**config.mk**
```make
export PLATFORM = asap7
export DESIGN_NAME = multi_acc_alu_flat
export DESIGN_NICKNAME = d
export VERILOG_FILES = /design/src/rtl/multi_acc_alu_pkg.sv /design/src/rtl/multi_acc_alu_if.sv /design/src/rtl/multi_acc_alu_mul.sv /design/src/rtl/multi_acc_alu.sv /design/src/flat_wrapper.sv
export SDC_FILE = /design/constraint.sdc
export NUM_CORES = 1
export LEC_CHECK = 0
export ABC_AREA = 1
export BUFFER_PORTS_ARGS = -buffer_cell BUFx2_ASAP7_75t_R
export CORE_MARGIN = 1
export CORE_UTILIZATION = 41
export CORNER = TC
export CTS_CLUSTER_DIAMETER = 10
export DETAILED_ROUTE_END_ITERATION = 8
export GPL_TIMING_DRIVEN = 0
export PLACE_DENSITY = 0.61
export REMOVE_ABC_BUFFERS = 1
export SLEW_MARGIN = 20
export SYNTH_ARGS = -nofsm -noshare
export SYNTH_HDL_FRONTEND = slang
export SYNTH_SLANG_ARGS = --single-unit
```
**constraint.sdc**
```tcl
# times in ps, capacitances in fF
create_clock -name clk -period 550 [get_ports clk]
set_input_delay 27.5 -clock clk [delete_from_list [all_inputs] [get_ports clk]]
set_output_delay 27.5 -clock clk [all_outputs]
set_load 10 [all_outputs]
```
**src/rtl/multi_acc_alu_pkg.sv**
```systemverilog
// Shared types for the multi-accumulator ALU: op codes, flag bit positions, FSM states.
package multi_acc_alu_pkg;

    typedef enum logic [2:0] {
        OP_LOAD = 3'd0,
        OP_ADD  = 3'd1,
        OP_SUB  = 3'd2,
        OP_ADC  = 3'd3,
        OP_AND  = 3'd4,
        OP_OR   = 3'd5,
        OP_XOR  = 3'd6,
        OP_MUL  = 3'd7
    } op_e;

    localparam int FLAG_W = 4;
    localparam int FLAG_C = 0;
    localparam int FLAG_Z = 1;
    localparam int FLAG_V = 2;
    localparam int FLAG_N = 3;

    typedef enum logic {
        ST_IDLE = 1'b0,
        ST_MUL  = 1'b1
    } state_e;

endpackage

```
**src/rtl/multi_acc_alu_if.sv**
```systemverilog
// Request/response bundle between the I/O pin logic (master) and the accumulator ALU (slave).
interface multi_acc_alu_if #(
    parameter int WIDTH   = 8,
    parameter int NUM_ACC = 4
);
    import multi_acc_alu_pkg::*;

    localparam int SEL_W = $clog2(NUM_ACC);

    logic               in_valid;
    logic               in_ready;
    op_e                op;
    logic [SEL_W-1:0]   acc_sel;
    logic [WIDTH-1:0]   operand;
    logic               out_valid;
    logic [WIDTH-1:0]   result;
    logic [FLAG_W-1:0]  flags;

    modport master (
        output in_valid, op, acc_sel, operand,
        input  in_ready, out_valid, result, flags
    );

    modport slave (
        input  in_valid, op, acc_sel, operand,
        output in_ready, out_valid, result, flags
    );

endinterface

```
**src/rtl/multi_acc_alu_mul.sv**
```systemverilog
// Sequential shift-add multiplier, one partial product per cycle.
// Latency: WIDTH cycles after start; done/prod are valid combinationally during the last step.
// Backpressure: none; a new start is only issued by the owner once the previous run is done.
module multi_acc_alu_mul #(
    parameter int WIDTH = 8
) (
    input  logic                 clk,
    input  logic                 rst_n,
    input  logic                 start,
    input  logic [WIDTH-1:0]     a,
    input  logic [WIDTH-1:0]     b,
    output logic                 done,
    output logic [2*WIDTH-1:0]   prod
);
    localparam int CNT_W = $clog2(WIDTH);

    logic [2*WIDTH-1:0] mcand_q;
    logic [2*WIDTH-1:0] sum_q;
    logic [WIDTH-1:0]   mplier_q;
    logic [CNT_W-1:0]   cnt_q;
    logic               busy_q;
    logic [2*WIDTH-1:0] step_sum;

    // prod exposes the final step's sum so the owner can write back in the same cycle
    assign step_sum = sum_q + (mplier_q[0] ? mcand_q : '0);
    assign done     = busy_q && (cnt_q == CNT_W'(WIDTH-1));
    assign prod     = step_sum;

    always_ff @(posedge clk) begin
        if (!rst_n) begin
            mcand_q  <= '0;
            sum_q    <= '0;
            mplier_q <= '0;
            cnt_q    <= '0;
            busy_q   <= 1'b0;
        end else if (start) begin
            mcand_q  <= {{WIDTH{1'b0}}, a};
            sum_q    <= '0;
            mplier_q <= b;
            cnt_q    <= '0;
            busy_q   <= 1'b1;
        end else if (busy_q) begin
            sum_q    <= step_sum;
            mcand_q  <= mcand_q << 1;
            mplier_q <= mplier_q >> 1;
            cnt_q    <= cnt_q + CNT_W'(1);
            if (done) begin
                busy_q <= 1'b0;
            end
        end
    end

endmodule

```
**src/rtl/multi_acc_alu.sv**
```systemverilog
// Bank of NUM_ACC accumulators with a shared flag register and an 8-op ALU.
// Latency: 1 cycle for single-cycle ops, WIDTH+1 cycles for MUL.
// Backpressure: in_ready drops for WIDTH cycles while a MUL runs and while rst_n is low.
module multi_acc_alu
    import multi_acc_alu_pkg::*;
#(
    parameter int WIDTH   = 8,
    parameter int NUM_ACC = 4,
    parameter int SEL_W   = $clog2(NUM_ACC)
) (
    input  logic               clk,
    input  logic               rst_n,
    multi_acc_alu_if.slave     bus
);
    localparam int MSB = WIDTH - 1;

    state_e              state_q, state_d;
    logic [WIDTH-1:0]    acc_q [NUM_ACC];
    logic [FLAG_W-1:0]   flags_q, flags_d;
    logic [WIDTH-1:0]    result_q;
    logic                out_valid_q;
    logic [SEL_W-1:0]    sel_q;

    logic                accept, mul_start, mul_done, wb;
    logic [2*WIDTH-1:0]  mul_prod;
    logic [SEL_W-1:0]    cur_sel;
    op_e                 cur_op;
    logic [WIDTH-1:0]    a_cur, b_cur, alu_res;
    logic [WIDTH:0]      wide;
    logic                cin, cf, vf;

    assign bus.in_ready  = (state_q == ST_IDLE) && rst_n;
    assign accept        = bus.in_valid && bus.in_ready;
    assign bus.out_valid = out_valid_q;
    assign bus.result    = result_q;
    assign bus.flags     = flags_q;

    // While a MUL runs the bus fields are don't-care; the latched target drives the datapath
    assign cur_sel = (state_q == ST_MUL) ? sel_q : bus.acc_sel;
    assign cur_op  = (state_q == ST_MUL) ? OP_MUL : bus.op;
    assign a_cur   = acc_q[cur_sel];
    assign b_cur   = bus.operand;
    assign cin     = (cur_op == OP_ADC) && flags_q[FLAG_C];

    always_comb begin
        state_d   = state_q;
        wb        = 1'b0;
        mul_start = 1'b0;
        case (state_q)
            ST_IDLE: begin
                if (accept) begin
                    if (bus.op == OP_MUL) begin
                        mul_start = 1'b1;
                        state_d   = ST_MUL;
                    end else begin
                        wb = 1'b1;
                    end
                end
            end
            ST_MUL: begin
                if (mul_done) begin
                    wb      = 1'b1;
                    state_d = ST_IDLE;
                end
            end
            default: state_d = ST_IDLE;
        endcase
    end

    always_comb begin
        wide    = '0;
        alu_res = '0;
        cf      = 1'b0;
        vf      = 1'b0;
        case (cur_op)
            OP_LOAD: alu_res = b_cur;
            OP_ADD, OP_ADC: begin
                wide    = {1'b0, a_cur} + {1'b0, b_cur} + {{WIDTH{1'b0}}, cin};
                alu_res = wide[MSB:0];
                cf      = wide[WIDTH];
                vf      = (a_cur[MSB] == b_cur[MSB]) && (alu_res[MSB] != a_cur[MSB]);
            end
            OP_SUB: begin
                wide    = {1'b0, a_cur} - {1'b0, b_cur};
                alu_res = wide[MSB:0];
                cf      = wide[WIDTH];
                vf      = (a_cur[MSB] != b_cur[MSB]) && (alu_res[MSB] != a_cur[MSB]);
            end
            OP_AND: alu_res = a_cur & b_cur;
            OP_OR:  alu_res = a_cur | b_cur;
            OP_XOR: alu_res = a_cur ^ b_cur;
            OP_MUL: begin
                alu_res = mul_prod[MSB:0];
                cf      = |mul_prod[2*WIDTH-1:WIDTH];
            end
            default: alu_res = '0;
        endcase
        flags_d         = '0;
        flags_d[FLAG_C] = cf;
        flags_d[FLAG_Z] = (alu_res == '0);
        flags_d[FLAG_V] = vf;
        flags_d[FLAG_N] = alu_res[MSB];
    end

    multi_acc_alu_mul #(.WIDTH(WIDTH)) u_mul (
        .clk   (clk),
        .rst_n (rst_n),
        .start (mul_start),
        .a     (a_cur),
        .b     (b_cur),
        .done  (mul_done),
        .prod  (mul_prod)
    );

    always_ff @(posedge clk) begin
        if (!rst_n) begin
            state_q     <= ST_IDLE;
            for (int i = 0; i < NUM_ACC; i++) begin
                acc_q[i] <= '0;
            end
            flags_q     <= '0;
            result_q    <= '0;
            out_valid_q <= 1'b0;
            sel_q       <= '0;
        end else begin
            state_q     <= state_d;
            out_valid_q <= wb;
            if (mul_start) begin
                sel_q <= bus.acc_sel;
            end
            if (wb) begin
                acc_q[cur_sel] <= alu_res;
                result_q       <= alu_res;
                flags_q        <= flags_d;
            end
        end
    end

endmodule

```
**src/flat_wrapper.sv**
```systemverilog
// flat-port wrapper written by rule: the top's interface ports become plain ports
module multi_acc_alu_flat import multi_acc_alu_pkg::*;
#(
    parameter int WIDTH   = 8,
    parameter int NUM_ACC = 4,
    parameter int SEL_W   = $clog2(NUM_ACC)
)
  (clk, rst_n, bus_in_valid, bus_op, bus_acc_sel, bus_operand, bus_in_ready, bus_out_valid, bus_result, bus_flags);
  multi_acc_alu_if #(.WIDTH(WIDTH), .NUM_ACC(NUM_ACC)) bus_i ();
  input  logic clk;
  input  logic rst_n;
  input wire logic [$bits(bus_i.in_valid)-1:0] bus_in_valid;
  input wire logic [$bits(bus_i.op)-1:0] bus_op;
  input wire logic [$bits(bus_i.acc_sel)-1:0] bus_acc_sel;
  input wire logic [$bits(bus_i.operand)-1:0] bus_operand;
  output wire logic [$bits(bus_i.in_ready)-1:0] bus_in_ready;
  output wire logic [$bits(bus_i.out_valid)-1:0] bus_out_valid;
  output wire logic [$bits(bus_i.result)-1:0] bus_result;
  output wire logic [$bits(bus_i.flags)-1:0] bus_flags;
  assign bus_i.in_valid = bus_in_valid;
  assign bus_i.op = bus_op;
  assign bus_i.acc_sel = bus_acc_sel;
  assign bus_i.operand = bus_operand;
  assign bus_in_ready = bus_i.in_ready;
  assign bus_out_valid = bus_i.out_valid;
  assign bus_result = bus_i.result;
  assign bus_flags = bus_i.flags;
  multi_acc_alu #(.WIDTH(WIDTH), .NUM_ACC(NUM_ACC), .SEL_W(SEL_W)) u_core (.clk(clk), .rst_n(rst_n), .bus(bus_i));
endmodule
```
# Word-level counts from Yosys, hierarchy flattened
# Memories as Yosys holds them, arrays and structs flattened.
# Index checks and enable logic that the tools add are counted.
# Widths: inputs -> output; s select.
[op_classes]
multipliers = 0
mux = 28
bitwise_logic = 5
add_sub_neg = 5
n_shift = 0
n_div = 0
n_eq_ne = 13
order_cmp = 0
reduce_logical = 13
[op_table]
columns = ["operator", "count"]
rows = [
  ["$pmux 8 s7", 1],
  ["$mux 8", 5],
  ["$eq 3x3->1 const B", 6],
  ["$add 16x16->16", 1],
  ["$mux 16", 1],
  ["$reduce_or 8->1", 2],
  ["$mux 1", 14],
  ["$add 8x8->9", 1],
  ["$add 9x1->9", 1],
  ["$sub 8x8->9", 1],
  ["$and 8x8->8", 1],
  ["$logic_not 8->1", 1],
  ["$or 8x8->8", 1],
  ["$xor 8x8->8", 1],
  ["$eq 3x2->1 const B", 2],
  ["$logic_and 1x1->1", 6],
  ["$pmux 1 s2", 3],
  ["$mux 2", 2],
  ["$reduce_or 2->1", 2],
  ["$add 3x1->3 const B", 1],
  ["$eq 3x1->1 const B", 1],
  ["$logic_not 3->1", 1],
  ["$mux 3", 1],
  ["$ne 1x1->1", 3],
  ["4 further kinds", 5],
]
[word_totals]
wordCells = 76
romBits = 0
memories = 1
mem_bits_rw = 32
latchBits = 0
inputBits = 16
regBits = 60
output_inout_bits = 14
[mem_list]
columns = ["memory", "depth", "width", "read_ports", "rd_ports_with_merged_regs", "write_ports", "line_no", "source"]
rows = [
  ["u_core.acc_q", 4, 8, 1, 0, 4, "multi_acc_alu.sv:18", "logic [WIDTH-1:0] acc_q [NUM_ACC];"],
]

# Depth between registers and ports, before layout
# Gate-level depths: netlist of run 1.
[depth]
word_depth = 10
mapped_depth = 23
depth_no_buf = 22

# Modules after synthesis
# From an unflattened synthesis of run 1, not the netlist that was laid out.
[hier_totals]
cells_unflattened = 922
area_unflattened_um2 = 107.425
[modules_own_cells]
columns = ["mod", "cells_each", "area_each_um2", "seq_area_each_um2", "n_inst"]
rows = [
  ["multi_acc_alu", 520, 59.822, 13.705, 1],
  ["multi_acc_alu_mul", 402, 47.604, 12.830, 1],
]

# Worst setup path after synthesis of run 1
# Ideal clock, no wire load.
[synth_timing]
path_type = "reg-to-reg"
from = "register u_core.state_q"
to = "register u_core.flags_q[1], in the netlist u_core.bus.flags[1]"
synth_period_minus_slack_ps = 553.2
arrival_time_ps = 545.8
path_stages_with_launch = 24
setup_time_ps = 7.4
path_buffers = 3
slack_ps = -3.2
required_time_ps = 542.6
path_cell_list = "DFFHQNx1 BUFx12f BUFx6f NAND2x2 BUFx3 AO21x1 AOI21x1 NOR2x1 INVx1 FAx1 INVx1 FAx1 NOR2x1 NOR2x1 NAND3x1 AOI21x1 NAND2x1 NOR3x1 NAND2x1 NOR2x1 NAND3x1 NOR2x1 NAND3x1 OAI21x1"
[synth_via]
elab_chain_len = 6
word_cells_on_any_way = 26
cone_classes = "add/sub (3); eq/ne (7); mux (5); bitwise (4); reduce/logical (6); memory (1)"
[synth_lines]
columns = ["item", "line_no", "source"]
rows = [
  ["start, declared", "multi_acc_alu.sv:17", "state_e state_q, state_d;"],
  ["start signal, assigned", "multi_acc_alu.sv:126", "state_q <= state_d;"],
  ["$mux 2 or $mux 3 (tied branches)", "multi_acc_alu.sv:39, multi_acc_alu.sv:40", ""],
  ["$mem_v2 4x8 or $eq 3x2->1 (tied branches)", "-", ""],
  ["$add 8x8->9 or $logic_and 1x1->1 (tied branches)", "multi_acc_alu.sv:78, multi_acc_alu.sv:43", ""],
  ["$add 9x1->9", "multi_acc_alu.sv:78", "wide = {1'b0, a_cur} + {1'b0, b_cur} + {{WIDTH{1'b0}}, cin};"],
  ["$pmux 8 s7", "multi_acc_alu.sv:75", "case (cur_op)"],
  ["$logic_not 8->1", "multi_acc_alu.sv:100", "flags_d[FLAG_Z] = (alu_res == '0);"],
  ["end signal, assigned", "multi_acc_alu.sv:134", "flags_q <= flags_d;"],
  ["end, declared", "multi_acc_alu.sv:19", "logic [FLAG_W-1:0] flags_q, flags_d;"],
]
# Parallel ways exist; a longest one is shown, timed or not.
# A chain may end at the register's enable or synchronous reset.

# Worst setup path in the final report of run 1
# Ends and elaborated chain as after synthesis.

==> results of run 1 <==
-- timing repair --
action / CTS / global route
pin swaps: 8 / 11
resized for setup: 10 / 4
gates cloned: 0 / 0
hold endpoints to repair: 3 / 0
setup buffers: 16 / 19
hold buffers: 3 / 0
setup endpoints to repair: 52 / 20
-- worst max-delay path by stage --
| stage | startpoint | to | slack (ps) | depth (start not counted) |
|---|---|---|---|---|
| 2_1_floorplan | u_core.u_mul.busy_q$_SDFF_PN0_ | u_core.acc_q[0][3]$_SDFFCE_PN0P_ | -179 | 10 |
| 3_5_place_dp | u_core.state_q$_SDFF_PN0_ | u_core.acc_q[3][1]$_DFFE_PP_ | -206 | 18 |
| 3_3_place_gp | u_core.u_mul.busy_q$_SDFF_PN0_ | u_core.acc_q[0][3]$_SDFFCE_PN0P_ | -355 | 10 |
| 6_report | u_core.state_q$_SDFF_PN0_ | u_core.bus.flags[1]$_SDFFE_PN0P_ | 12 | 22 |
| 4_1_cts | u_core.state_q$_SDFF_PN0_ | u_core.bus.flags[1]$_SDFFE_PN0P_ | 1 | 20 |
| 5_1_grt | u_core.state_q$_SDFF_PN0_ | u_core.bus.flags[1]$_SDFFE_PN0P_ | -10 | 22 |
-- cell families (layout without fill, tap and decap cells) --
family | Yosys count | in the layout
AND/OR/NAND/NOR | 282 | 282
adder cells (fa/ha/maj) | 6 | 6
AO/OA/AOI/OAI | 316 | 316
buffers and inverters | 182 | 234
flip-flops | 91 | 91
XOR/XNOR | 18 | 18
-- metal layers --
layer / up-vias / GRT usage / share of wire
M4: 34 / 0.0129 / 0.040
M2: 4205 / 0.184 / 0.40
M3: 243 / 0.186 / 0.55
M6: 0 / 0 / 0
M5: 0 / 0.0128 / 0.014
M1: 3028 / - / -
M7: - / 0 / 0
-- sequential cells by signal, indices dropped and copies added, names as in the netlist --
| signal | count |
|---|---|
| u_core.u_mul.busy_q | 1 |
| u_core.state_q | 1 |
| u_core.u_mul.mplier_q | 8 |
| u_core.acc_q | 32 |
| u_core.bus.flags | 3 |
| u_core.u_mul.sum_q | 16 |
| u_core.u_mul.mcand_q | 16 |
| u_core.bus.result | 8 |
| u_core.sel_q | 2 |
| u_core.u_mul.cnt_q | 3 |
| u_core.bus.out_valid | 1 |
-- per-stage QoR --
step                instances  area, um^2  setup WS (ps)  TNS, ps
CTS                      1044         111           1.14        0
detailed placement       1009         107           -206    -5520
global placement         1006         106           -355   -11603
floorplan                 861         100           -179    -4265
global route             1063         113          -9.85    -60.0
finish                   1063         113           11.6        0
-- cell type report --
cell class | instances | area, um^2 | share of cell area
clock buffer | 10 | 1.36 | 0.0120
clock inverter | 6 | 1.33 | 0.0117
inverter | 148 | 6.69 | 0.0592
multi-input combinational | 622 | 67.5 | 0.596
sequential | 91 | 26.6 | 0.235
tap | 116 | 3.38 | 0.0299
timing repair buffer | 70 | 6.30 | 0.0557
-- synthesized netlist by cell type (6+ instances only) --
cell type,instances
AND2x2,43
AND3x1,16
AO21x1,61
AOI21x1,81
BUFx2,26
DFFHQNx1,91
INVx1,143
NAND2x1,61
NAND2x2,15
NAND3x1,17
NOR2x1,80
NOR2x2,6
NOR3x1,11
OA211x2,9
OA21x2,37
OAI21x1,98
OAI22x1,14
OR3x1,29
XOR2x2,14
-- critical path, cell delays in order (launching register included) --
cell,delay (ps)
DFFHQNx2,79
BUFx3,28
BUFx3,23
AND2x4,26
OAI21x1,14
AOI21x1,16
NOR2x2,19
INVx3,14
FAx1,32
INVx1,23
FAx1,58
NOR2x1,18
NOR2x1,16
NAND3x1,16
AOI21x1,13
NAND2x1,21
NOR3x1,17
NAND2x1,16
NOR2x1,16
NAND3x1,18
NOR2x1,16
NAND3x1,25
OAI21x1,12
-- power by group --
group | switching, W | leakage [nW] | total [W] | internal [W]
clock | 0.0000844 | 2.75 | 0.000141 | 0.0000565
sequential | 0.00000355 | 20.2 | 0.000204 | 0.000201
combinational | 0.0000589 | 83.8 | 0.0000880 | 0.0000291
total | 0.000147 | 107 | 0.000433 | 0.000286
==> run_results.csv, run 1 <==
group,metric,value,unit
run_status,status,"finished clean",
worst_hold_path,worst_hold_path_type,"in -> reg",
clocking,htree_num_levels,3,
global_routing,grt_pass1_vias,6770,
power,power,0.000433,W
synthesis,yosysWarnings,1,
final_layout,nets,962,
route,m2_length,868,um
final_layout,final_cell_mix,"INVx1, OAI21x1, DFFHQNx1",
synthesis,synth_area_leaders,"DFFHQNx1, OAI21x1, AOI21x1",
synthesis,synth-xor-area-share,0.0282,
worst_hold_path,holdCritStartpoint,"bus_acc_sel[0]",
route,final_antenna_net_count,0,
timing,period_needed,538,ps
worst_hold_path,min_path_cells,3,
setup_path,worstSetupEndpointType,"register",
synthesis,ys_seq_elements,91,
clocking,cts_tree,"done",
setup_path,r2r_cells,22,
setup_path,arrival,609,ps
synthesis,yosysTopAreaCell,"DFFHQNx1",
route,drt_iter0_drc,113,
route,vias_per_cell,7.06,
die,initial_utilization,0.417,
final_layout,fin_util,0.457,
power,leakage,107,nW
timing,setup_viol_count_final,0,
placement,place_congestion,0.569,
setup_path,r2r_start,"u_core.state_q$_SDFF_PN0_",
global_routing,gr-total-overflow,0,
timing,tightest_slew,227,ps
die,boundaryPins,30,
die,die_w,17.9,um
final_layout,final_common_cell,"INVx1",
synthesis,syn_area_per_cell,0.116,um^2
synthesis,synthCells,895,
global_routing,grt_start_max_net_pins,31,
final_layout,area_growth,9.35,%
timing,hold_viol_final,0,
timing,hold_ws,2.98,ps
timing,rsz0062_at_grt,"true",
synthesis,synth_compound_area_frac,0.341,
route,m3_length,1.19,mm
route,first_pass_iters,3,
die,rows,58,
synthesis,synth_simple_gate_area_share,0.271,
synthesis,synthesis.area,103,um^2
clocking,cts_sinks,91,
clocking,cts_buffers,9,
timing,clock-skew-final,7.39,ps
die,core-area,248,um^2
timing,maxSlewViolCount,0,
timing,fmax,1860,MHz
synthesis,ys_async_sr_fraction,0,
route,drc,0,
setup_path,rrSetupSlack,12,ps
setup_path,worst-setup-path-type,"reg -> reg",
clocking,cts_buffer_depth,2,
route,wl_per_cell,2.04,um
synthesis,synth-main-ff-cell,"DFFHQNx1",
job,maxCapViolations,0,
synthesis,seq_area_frac_synth,0.257,
placement,port_buffers,29,
worst_hold_path,hold_path_end,"u_core.sel_q[0]$_SDFFE_PN0P_",
die,chipHeight,17.9,um
route,wl_m4,87,um
synthesis,synthAdderAreaFrac,0.0104,
clocking,clk_pin_slew,35,ps
clocking,root_buffer,"BUFx4",
synthesis,synth_comb_area_leader,"compound AO/OA/AOI/OAI gates",
final_layout,antenna_cells,0,
power,powerDensity,3830,nW/um^2
route,vias,7510,
setup_path,worst_ep_required_time,620,ps
setup_path,cp-start-kind,"register",
synthesis,ys_types,37,
timing,slew-limit-headroom,0.290,
synthesis,synth_top_area_share,0.257,
power,vdd_drop_max,1.60,mV
setup_path,path_max_fanout,6,
clocking,insertion_delay,71,ps
global_routing,gr-usage-all-layers,0.0826,
final_layout,n_fill_cell,1334,
setup_path,reg2reg_to,"u_core.bus.flags[1]$_SDFFE_PN0P_",
timing,fin_crit_sh,0.979,
die,design.die.area,320,um^2
final_layout,drive_gt1_frac,0.250,
global_routing,grt_pass1_wl,3.40,mm
placement,dp_hpwl,1.68,mm
route,wl,2.17,mm
Power figures use the tool's default switching activity.
==> run 2: changes to the inputs <==
- ABC_AREA: 1 -> default
- CORE_UTILIZATION: 41 -> 55
- PLACE_DENSITY: 0.61 -> 0.77
==> run_results.csv, run 2 <==
group,metric,value,unit
power,pwr-share-clk,0.317,
die,die_w,15.8,um
setup_path,worstSetupEndpointType,"register",
synthesis,synthCells,879,
final_layout,final_cell_mix,"DFFHQNx1, INVx1, AO21x1",
timing,hold_ws,6.86,ps
placement,dp_hpwl,1.57,mm
setup_path,crit_slowest_cell,"DFFHQNx2",
timing,hold_viol_final,0,
die,design.die.area,251,um^2
synthesis,ys_types,45,
final_layout,design_area,112,um^2
synthesis,ys_async_sr_fraction,0,
power,power_frac_comb,0.274,
route,final_antenna_net_count,0,
die,initial_utilization,0.567,
timing,period_needed,539,ps
final_layout,largest_reg_flops,32,
synthesis,syn_area_per_cell,0.120,um^2
setup_path,arrival,593,ps
clocking,cts_sinks,91,
power,vdd_drop_max,2.12,mV
clocking,cts_buffers,9,
synthesis,synth-main-ff-cell,"DFFHQNx1",
clocking,cts_tree,"done",
route,m3_length,1.02,mm
clocking,insertion_delay,68,ps
worst_hold_path,worst_hold_path_type,"in -> reg",
synthesis,yosysWarnings,1,
global_routing,gr-total-overflow,0,
timing,setup_viol_count_final,0,
setup_path,r2r_cells,13,
die,chipHeight,15.8,um
global_routing,grt_pass1_wl,3.39,mm
power,power_frac_seq,0.409,
final_layout,reg_top3,"u_core.acc_q (32), u_core.u_mul.mcand_q (16), u_core.u_mul.sum_q (16)",
route,vias,7908,
setup_path,reg2reg_to,"u_core.bus.flags[1]$_SDFFE_PN0P_",
final_layout,top_register,"u_core.acc_q",
synthesis,seq_area_frac_synth,0.252,
setup_path,path_max_fanout,12,
final_layout,antenna_cells,0,
power,powerDensity,4530,nW/um^2
placement,place_congestion,0.603,
clocking,clk_pin_slew,29,ps
timing,slew-limit-headroom,0.472,
global_routing,grt_pass1_vias,6883,
power,p_int,0.000355,W
setup_path,r2r_start,"u_core.state_q$_SDFF_PN0_",
power,switching_share,0.303,
worst_hold_path,min_path_cells,3,
job,maxCapViolations,0,
route,wl_m4,253,um
setup_path,path_cells,"BUFx3, NAND2x2, BUFx6f, BUFx3, AND3x1, OR4x1, AND4x1, XNOR2x2, AO222x2, AO221x1, NOR2x1, AND5x2, AO33x2",
route,first_pass_iters,6,
global_routing,gr-usage-all-layers,0.105,
setup_path,cpMostUsedCell,"BUFx3",
setup_path,slowest_delay,81,ps
route,wl,2.17,mm
synthesis,yosysTopAreaCell,"DFFHQNx1",
route,drt_iter0_drc,250,
final_layout,fin_util,0.605,
synthesis,synth_area_leaders,"DFFHQNx1, XNOR2x2, AO21x1",
die,boundaryPins,30,
synthesis,synthesis.area,105,um^2
final_layout,drive_gt1_frac,0.390,
route,wl_per_cell,2.18,um
clocking,htree_num_levels,3,
setup_path,crit_buf_inv,3,
route,drc,0,
power,p_sw,0.000154,W
timing,rsz0062_at_grt,"false",
setup_path,rrSetupSlack,11,ps
placement,port_buffers,29,
global_routing,grt_start_max_net_pins,47,
final_layout,final_common_cell,"DFFHQNx1",
placement,dp_cells,953,
route,m2_length,870,um
timing,fmax,1860,MHz
setup_path,worst-setup-path-type,"reg -> reg",
timing,maxSlewViolCount,0,
synthesis,ys_seq_elements,91,
clocking,cts_buffer_depth,2,
timing,clock-skew-final,5.55,ps
synthesis,synth_top_area_share,0.252,
setup_path,worst_ep_required_time,604,ps
clocking,root_buffer,"BUFx4",
setup_path,cp-start-kind,"register",
route,vias_per_cell,7.94,
setup_path,cpLargestDelayFamily,"simple AND/OR/NAND/NOR gates",
timing,fin_crit_sh,0.979,
placement,place_area,106,um^2
power,leakage,109,nW
worst_hold_path,holdCritStartpoint,"bus_operand[6]",
final_layout,post_layout_nonfiller_instances,996,
run_status,status,"finished clean",
final_layout,nets,911,
timing,tightest_slew,169,ps
worst_hold_path,hold_path_end,"u_core.u_mul.mplier_q[6]$_SDFFE_PN0P_",
synthesis,synth_commonest_cells,"DFFHQNx1, INVx1, AO21x1, AND3x1, NAND2x1",
final_layout,area_growth,6.60,%
die,rows,50,
die,core-area,186,um^2
synthesis,synth.most_common_cell,"DFFHQNx1",
## run 2: cell types whose count changed after synthesis, moves of 21 or more
cell and change:
OR3x1 +26, AND3x1 +46, AO221x1 +21, OR2x2 +22
NOR2x1 -42, AOI21x1 -72, OA211x2 +39, BUFx2 +23
OAI21x1 -75, XNOR2x2 +37, INVx1 -64
## run 2: through the flow
step           total power (W)  setup WS, ps  TNS (ps)
3_5_place_dp          0.000346          -159     -2186
4_1_cts               0.000505         0.849         0
3_3_place_gp          0.000345          -155     -2615
5_1_grt               0.000522         0.328         0
6_report              0.000510          11.5         0
2_1_floorplan         0.000324         -94.6      -472
## run 2: worst register-to-register path: cells and delay by family, from the launching register on
family,cells,stage delay (ps)
buf+inv,3,83
simple gates,6,202
flops,1,81
xor+xnor,1,38
compound gates,3,123
## run 2: power by group through the flow
stage / combinational [W] / clock, W / sequential, W
6_report: 0.000140 / 0.000162 / 0.000208
5_1_grt: 0.000144 / 0.000169 / 0.000209
4_1_cts: 0.000134 / 0.000163 / 0.000209
3_5_place_dp: 0.000129 / 0 / 0.000217
3_3_place_gp: 0.000127 / 0 / 0.000218
2_1_floorplan: 0.000107 / 0 / 0.000217
## run 2: repair_timing
action	CTS	global route
pin swaps	10	7
hold endpoints to repair	2	0
setup buffers	18	7
resized for setup	10	4
setup endpoints to repair	38	4
hold buffers	2	0
## run 2: worst max-delay path by stage
stage | from | to | slack (ps) | cells past startpoint
6_report | u_core.state_q$_SDFF_PN0_ | u_core.bus.flags[1]$_SDFFE_PN0P_ | 11 | 13
5_1_grt | u_core.state_q$_SDFF_PN0_ | u_core.bus.result[6]$_SDFFE_PN0P_ | 0.3 | 16
4_1_cts | u_core.u_mul.mplier_q[0]$_SDFFE_PN0P_ | u_core.bus.flags[0]$_SDFFE_PN0P_ | 0.8 | 14
3_5_place_dp | u_core.state_q$_SDFF_PN0_ | u_core.bus.flags[1]$_SDFFE_PN0P_ | -159 | 14
3_3_place_gp | u_core.state_q$_SDFF_PN0_ | u_core.bus.flags[1]$_SDFFE_PN0P_ | -155 | 14
2_1_floorplan | u_core.u_mul.mplier_q[0]$_SDFFE_PN0P_ | u_core.bus.flags[1]$_SDFFE_PN0P_ | -95 | 13
## run 2: layout make-up
class,count,area [um^2]
sequential,91,26.6
fill,1001,73.5
clock buffer,14,2.41
tap,100,2.92
timing repair buffer,59,5.44
multi-input combinational,649,71.2
clock inverter,2,0.175
inverter,81,3.63
## run 2: cell families after synthesis
logic type | share of synthesized area
AO/OA/AOI/OAI | 0.287
XOR/XNOR | 0.0684
adder cells (fa/ha/maj) | 0.0314
buffers and inverters | 0.0801
flip-flops | 0.252
AND/OR/NAND/NOR | 0.282
## run 2: routing by layer
layer  vias up  share of wire  GRT usage
M7           -              0          0
M6           0              0          0
M5           2          0.012     0.0183
M4          39           0.12     0.0231
M3         513           0.47      0.200
M2        4234           0.40      0.267
M1        3120              -          -
